$ cat config.mk
export PLATFORM = asap7
export DESIGN_NAME = if_fetch
export DESIGN_NICKNAME = d
export VERILOG_FILES = /design/src/rtl/if_fetch.sv
export SDC_FILE = /design/constraint.sdc
export NUM_CORES = 1
export LEC_CHECK = 0
export ABC_AREA = 1
export BUFFER_PORTS_ARGS = -buffer_cell BUFx2_ASAP7_75t_R
export CAP_MARGIN = 10
export CORE_MARGIN = 1
export CORE_UTILIZATION = 56
export CORNER = WC
export DETAILED_ROUTE_END_ITERATION = 8
export GPL_ROUTABILITY_DRIVEN = 0
export PLACE_DENSITY = 0.92
export SLEW_MARGIN = 20
export SYNTH_ARGS = -nofsm -noshare
export SYNTH_HDL_FRONTEND = slang
export SYNTH_SLANG_ARGS = --single-unit
export TNS_END_PERCENT = 50
$ cat constraint.sdc
# times in ps, capacitances in fF
create_clock -name clk -period 530 [get_ports clk]
set_clock_uncertainty 15 [all_clocks]
set_input_delay 106 -clock clk [delete_from_list [all_inputs] [get_ports clk]]
set_output_delay 106 -clock clk [all_outputs]
set_load 5 [all_outputs]
$ cat src/rtl/if_fetch.sv
// Instruction-fetch stage: single-outstanding memory reads, a small instruction
// FIFO towards decode, PC back-pressure and jump flush.
module if_fetch #(
  parameter int          DEPTH    = 2,
  parameter logic [31:0] NOP_INST = 32'h00000013
) (
  input  logic        clk,
  input  logic        rst,
  input  logic [31:0] pc_i,
  input  logic        jump_flag_i,
  input  logic [2:0]  hold_flag_i,
  output logic        pc_hold_req_o,
  output logic        mem_req_o,
  output logic [31:0] mem_addr_o,
  input  logic        mem_rvalid_i,
  input  logic [31:0] mem_rdata_i,
  output logic        inst_valid_o,
  output logic [31:0] inst_o,
  output logic [31:0] inst_addr_o,
  input  logic        id_ready_i
);

  localparam int PW = (DEPTH > 1) ? $clog2(DEPTH) : 1;
  localparam int CW = PW + 1;

  typedef enum logic [1:0] {IDLE, WAIT, DROP} state_t;

  state_t         state, state_next;
  logic [31:0]    req_addr;
  logic [31:0]    fifo_inst [DEPTH];
  logic [31:0]    fifo_addr [DEPTH];
  logic [PW-1:0]  wr_ptr, rd_ptr;
  logic [CW-1:0]  count, occ_next;
  logic           push, pop, stall, issue;

  assign inst_valid_o = (count != '0);
  assign pop          = inst_valid_o & id_ready_i;
  assign push         = (state == WAIT) & mem_rvalid_i & ~jump_flag_i;
  assign occ_next     = count + CW'(push) - CW'(pop);
  assign stall        = (hold_flag_i >= 3'b010);

  // A response arriving this cycle frees the single slot, so a new request can
  // go out in the same cycle (back-to-back fetch with 1-cycle memory).
  assign issue = rst & ~jump_flag_i & ~stall
               & ((state == IDLE) | mem_rvalid_i)
               & (occ_next < CW'(DEPTH));

  assign mem_req_o     = issue;
  assign mem_addr_o    = pc_i;
  assign pc_hold_req_o = ~issue & ~jump_flag_i;

  assign inst_o      = inst_valid_o ? fifo_inst[rd_ptr] : NOP_INST;
  assign inst_addr_o = inst_valid_o ? fifo_addr[rd_ptr] : '0;

  always_comb begin
    state_next = state;
    if (jump_flag_i) begin
      // An in-flight request with no response yet must have its data discarded.
      if ((state == WAIT || state == DROP) && !mem_rvalid_i) state_next = DROP;
      else                                                    state_next = IDLE;
    end else if (issue) begin
      state_next = WAIT;
    end else if (mem_rvalid_i && (state == WAIT || state == DROP)) begin
      state_next = IDLE;
    end
  end

  always_ff @(posedge clk) begin
    if (!rst) begin
      state    <= IDLE;
      req_addr <= '0;
      count    <= '0;
      wr_ptr   <= '0;
      rd_ptr   <= '0;
    end else begin
      state <= state_next;
      if (issue) req_addr <= pc_i;
      if (jump_flag_i) begin
        count  <= '0;
        wr_ptr <= '0;
        rd_ptr <= '0;
      end else begin
        if (push) wr_ptr <= wr_ptr + PW'(1);
        if (pop)  rd_ptr <= rd_ptr + PW'(1);
        count <= occ_next;
      end
    end
  end

  always_ff @(posedge clk) begin
    if (rst && push) begin
      fifo_inst[wr_ptr] <= mem_rdata_i;
      fifo_addr[wr_ptr] <= req_addr;
    end
  end

endmodule

---- Word-level counts from Yosys, hierarchy flattened ----
Memories as Yosys holds them, arrays and structs flattened. A register that Yosys moved wholly into a read port is not among the register bits.
Index checks and enable logic that the tools add are counted.
storage, ports and cells
  register bits ........................... 38
  bits in latches ......................... 0
  RAM bits ................................ 128
  memory bits (read-only) ................. 0
  bits of input ports ..................... 72
  output and inout bits ................... 99
  word-level logic and storage cells ...... 49
  memories kept ........................... 2
memories
  name       words  width  rd ports  clocked after memory_dff  write ports  RTL line  source
  fifo_addr  2      32     1         1                         1            31        logic [31:0] fifo_addr [DEPTH];
  fifo_inst  2      32     1         1                         1            30        logic [31:0] fifo_inst [DEPTH];
operators by class
  add/sub/neg operators ................... 4
  multiply operators ...................... 0
  divide/modulo/power cells ............... 0
  $lt $le $gt $ge ......................... 2
  equal/unequal tests ..................... 2
  shift-type cells ........................ 0
  multiplexer cells ....................... 12
  bitwise logic cells ..................... 13
  reductions and logical operators ........ 9
operators by type and width
  cell                                                 count
  2-to-1 mux 32 bit                                    2
  bitwise AND 1 bit                                    8
  2-to-1 mux 2 bit                                     4
  2-to-1 mux 1 bit                                     6
  NOT 1 bit                                            4
  >= comparator 3 x 2 -> 1 bit, second input constant  1
  logical AND 1 bit                                    3
  nonzero test 3 bit                                   1
  adder 1 bit, second input constant                   2
  adder 2 x 1 -> 2 bit                                 1
  == test 2 x 1 -> 1 bit, second input constant        1
  == test 2 bit, second input constant                 1
  zero test 2 bit                                      1
  less-than comparator 2 bit, second input constant    1
  nonzero test 2 bit                                   1
  OR reduction 2 bit                                   1
  subtractor 2 x 1 -> 2 bit                            1
  zero test 1 bit                                      1
  logical OR 1 bit                                     1
  bitwise OR 1 bit                                     1

---- Longest topological paths before layout ----
  depth after elaboration ................. 9
  mapped depth ............................ 10
  gate-level depth less buffers ........... 9

---- Least setup slack after synthesis ----
Ideal clock, no wire load.
  path type ............................... input-to-output
  from .................................... input port id_ready_i
  to ...................................... output port mem_req_o
  arrival time ............................ 379.6 ps
  slack ................................... 29.4 ps
  cell stages on the path ................. 8
  path buffers ............................ 1
  path through ............................ INVx1 AOI21x1 INVx2 NOR2x1 OAI21x1 XOR2x2 AND2x4 BUFx12f
on the way
  cells in the longest elaborated chain, start to end .. 4
ends and longest elaborated chain
  what                        RTL line  source
  start: declaration          20        input logic id_ready_i
  bitwise AND 1 bit           37        assign pop = inst_valid_o & id_ready_i;
  subtractor 2 x 1 -> 2 bit   39        assign occ_next = count + CW'(push) - CW'(pop);
  less-than comparator 2 bit  46        & (occ_next < CW'(DEPTH));
  bitwise AND 1 bit           46
  end: declaration            13        output logic mem_req_o,
No other way between the ends.

---- Worst setup path after layout ----
  from .................................... register state[1]
  to ...................................... output port pc_hold_req_o
on the way
  cells in the longest elaborated chain, start to end .. 9
ends and longest elaborated chain
  what                             RTL line  source
  start: declaration               28        state_t state, state_next;
  start signal: assignment         76        state <= state_next;
  == test 2 x 1 -> 1 bit           38        assign push = (state == WAIT) & mem_rvalid_i & ~jump_flag_i;
  bitwise AND 1 bit (2 in series)  38
  adder 2 x 1 -> 2 bit             39
  subtractor 2 x 1 -> 2 bit        39
  less-than comparator 2 bit       46
  bitwise AND 1 bit *              46
  NOT 1 bit *                      50        assign pc_hold_req_o = ~issue & ~jump_flag_i;
  bitwise AND 1 bit *              50
  end: declaration                 12        output logic pc_hold_req_o,
Mark *: on every way between the ends. The rest lies on a longest branch, timed or not.

==> key figures <==
Worst setup path
  • Worst path required time: 409 ps
  • Crit path top cell by count: NOR2x1
  • CP max FO: 3
  • CP max-delay cell: DFFHQNx1
  • CP max stage delay: around 100 ps
  • R2r worst-path depth: 10
  • Crit Path Class: reg2out
  • Setup crit start kind: register
  • Cell Chain, Critical Path: INVx2, NOR2x1, NAND2x2, NOR2x1, OAI21x1, XOR2x2, AOI21x1, BUFx3
  • Worst Setup End Kind: output pin
  • Data arrival, critical path: 484 ps

Finish
  • # diodes: 0
  • Ratio of cells with drive above 1 in the final layout: 32.9%
  • Non-Filler Instances: 1123
  • Fin nets: 1084
  • Layout area overhead: 22.6%

Synth
  • Post-Syn Nets: 899
  • Synthesized flop and latch total: 167
  • Register area share after synthesis: around 46%
  • YS warnings: 1
  • Synth Area per Inst: 0.129 um^2
  • Post-Synthesis Cells: 827
  • Synth cell types: 21
  • Synthesized area: 107 um^2

CTS
  • Clk buf depth: 2
  • TritonCTS clock tree: built
  • Clk root buf: BUFx4
  • Inserted Clock Buffers: 17
  • Worst-path clk slew: 23 ps
  • Clk sinks: 167
  • H-tree depth: 4
  • Clock network latency to the later pin of the worst-skew pair: ~120 ps

Detailed routing
  • M4 routed WL: 259 um
  • DR vias: 7617
  • Highest routed layer: M5
  • Drc violations: 0
  • WL per Instance: approximately 1.9 um
  • Routed wl M3: 1020 um
  • First-pass DRT Iterations: 3
  • Initial DRC Count: 255
  • Via-to-Cell Ratio: 6.78
  • Final wirelength: about 2200 um
  • Routed Antenna Nets: 0
  • Wl on M2: 810 um

Floorplan
  • Chip height: 15.8 um
  • Core area: around 190 um^2
  • I/O pin total: about 170
  • Initial core utilization: 57.5%
  • DIE AREA: 249 um^2
  • Site Rows: 50
  • Die Wd: 15.8 um

Timing
  • Tightest Pin Transition: 172 ps
  • Setup ws final: -75.3 ps
  • Final period utilization: 114%
  • Hold_ws: 14.2 ps
  • Setup violations, final: 66
  • RSZ-0062 raised after global routing: true
  • Hold Vio Cnt, Final: 0
  • F_max: approximately 1700 MHz
  • Slew Limit Fails: 0
  • Relative slew margins: 46.4%
  • Final min period: 605 ps
  • Total Negative Setup Slacks: -3117 ps

Status
  • Status: finished with violations
  • Failing checks: negative setup slack

Hold path
  • Hold Crit Depth: 3
  • Hold Path Class: in2reg

Power
  • Leakage: 1910 nW
  • P per Cell Area: 5420 nW/um^2
  • Peak supply drop: 2.41 mV

Global route
  • GRT Total Usage: approximately a tenth
  • Number of global-route vias before repair: 7189
  • Largest net degree at the start of global routing: 65
  • Grt ovf: 0
  • First-pass GRT wire length: 3340 um

Run
  • Maxcap violations: 0

Place
  • Dpl cells: 1036
  • HPWL Detailed: 1410 um
  • I/O Buffers: 169
==> cell type report <==
| cell class | count | area [um^2] |
|---|---|---|
| fillers | 857 | 54.6 |
| multi-input cells | 523 | 48.8 |
| flip-flops and latches | 167 | 48.7 |
| repair buffers | 257 | 22.4 |
| clock buffers | 27 | 5.35 |
| well taps | 100 | 2.92 |
| inverters | 46 | 2.20 |
| clock inverters | 3 | 0.248 |
==> metal layers <==
metal,track usage (%),vias to the layer above
M2,23.6,4001
M6,0,0
M4,4.33,84
M3,19.5,474
M1,-,3058
M5,2.74,0
M7,0,-
==> cell families after synthesis <==
| logic type | share of synthesized area, % |
|---|---|
| AOI/OAI and AO/OA | 26.4 |
| xor gates and xnor gates | 0.301 |
| buffers and inverters | 8.50 |
| DFF | 45.7 |
| and+or+nand+nor | 19.1 |
==> cell usage in the layout (no fill, tap or decap) <==
| cell | netlist | layout |
|---|---|---|
| BUFx6f | 2 | 14 |
| INVx3 | 0 | 2 |
| AO21x1 | 189 | 189 |
| BUFx16f | 0 | 1 |
| BUFx4f | 0 | 4 |
| OAI21x1 | 2 | 2 |
| BUFx2 | 88 | 165 |
| NAND3x1 | 3 | 3 |
| BUFx12f | 1 | 6 |
| BUFx24 | 0 | 2 |
| DFFHQNx1 | 167 | 166 |
| OR2x2 | 1 | 1 |
| NAND2x1 | 5 | 5 |
| AND2x4 | 1 | 1 |
| NOR2x1 | 177 | 177 |
| BUFx4 | 0 | 1 |
| BUFx10 | 0 | 19 |
| DFFHQNx3 | 0 | 1 |
| INVx2 | 5 | 5 |
| BUFx3 | 0 | 68 |
| INVx5 | 0 | 1 |
| XOR2x2 | 1 | 1 |
| INVx1 | 41 | 39 |
| BUFx5 | 0 | 4 |
| XNOR2x2 | 1 | 1 |
| NOR2x2 | 1 | 1 |
| AOI21x1 | 66 | 66 |
| AND3x1 | 33 | 33 |
| INVx6 | 0 | 1 |
| INVx4 | 0 | 1 |
| OR3x1 | 6 | 6 |
| NAND2x2 | 1 | 1 |
| OA21x2 | 36 | 36 |
==> registers in the layout, indices dropped and copies added, names as in the netlist, named ones only <==
register / cells
wr_ptr: 1
count: 2
fifo_inst: 64
state: 2
req_addr: 32
rd_ptr: 1
fifo_addr: 64
==> per-stage QoR <==
| step | power (W) | util [%] | setup WS (ps) | instance area, um^2 |
|---|---|---|---|---|
| global placement | 0.000441 | 64.0 | 16.5 | 119 |
| detailed placement | 0.000442 | 64.0 | 10.0 | 119 |
| CTS | 0.000707 | 69.6 | -55.6 | 129 |
| global route | 0.000724 | 70.5 | -92.8 | 131 |
| finish | 0.000708 | 70.5 | -75.3 | 131 |
| floorplan | 0.000427 | - | 29.4 | 107 |
==> worst max-delay path, delay by kind of cell, from the launching register on <==
| family | cells | cell delay [ps] |
|---|---|---|
| AO/OA/AOI/OAI | 2 | 56 |
| AND/OR/NAND/NOR | 3 | 83 |
| XOR/XNOR | 1 | 54 |
| buffers and inverters | 2 | 66 |
| flip-flops | 1 | 100 |
==> repair_timing <==
action / CTS / global route
gates cloned: 3 / 1
gates resized for setup: 89 / 2
hold buffers: 16 / 16
hold endpoints to repair: 26 / 31
setup buffers: 17 / 4
endpoints found under the setup margin: 66 / 66
pin swaps: 5 / 1
==> path summary, 6_finish.rpt <==
kind / from / slack [ps] / endpoint
worst max register to register: state[0]$_SDFFE_PN0P_ / 34 / req_addr[7]$_SDFFE_PN0P_
worst min register to register: req_addr[7]$_SDFFE_PN0P_ / 88 / fifo_addr[1][7]$_DFFE_PP_
worst max-delay path: state[1]$_SDFFE_PN0P_ / -75 / pc_hold_req_o
worst min-delay path: mem_rvalid_i / 14 / state[1]$_SDFFE_PN0P_
==> report_power, final <==
| part | internal [W] | switching, W | leakage, nW |
|---|---|---|---|
| Combinational | 0.0000449 | 0.0000330 | 1270 |
| Sequential | 0.000336 | 0.0000231 | 524 |
| Clock | 0.000165 | 0.000104 | 114 |
==> synthesized netlist by cell type, drive strengths merged <==
cell type,instances,area share [%]
OA21,36,3.4
NAND3,3,0.45
BUF,91,6.5
AOI21,66,7.2
OR3,6,0.49
AO21,189,16
DFFHQN,167,46
AND3,33,2.7
OR2,1,0.082
NAND2,6,0.55
OAI21,2,0.22
XNOR2,1,0.15
AND2,1,0.14
NOR2,178,15
XOR2,1,0.15
INV,46,2.0
Note: power is estimated with default switching activity, not from simulation.
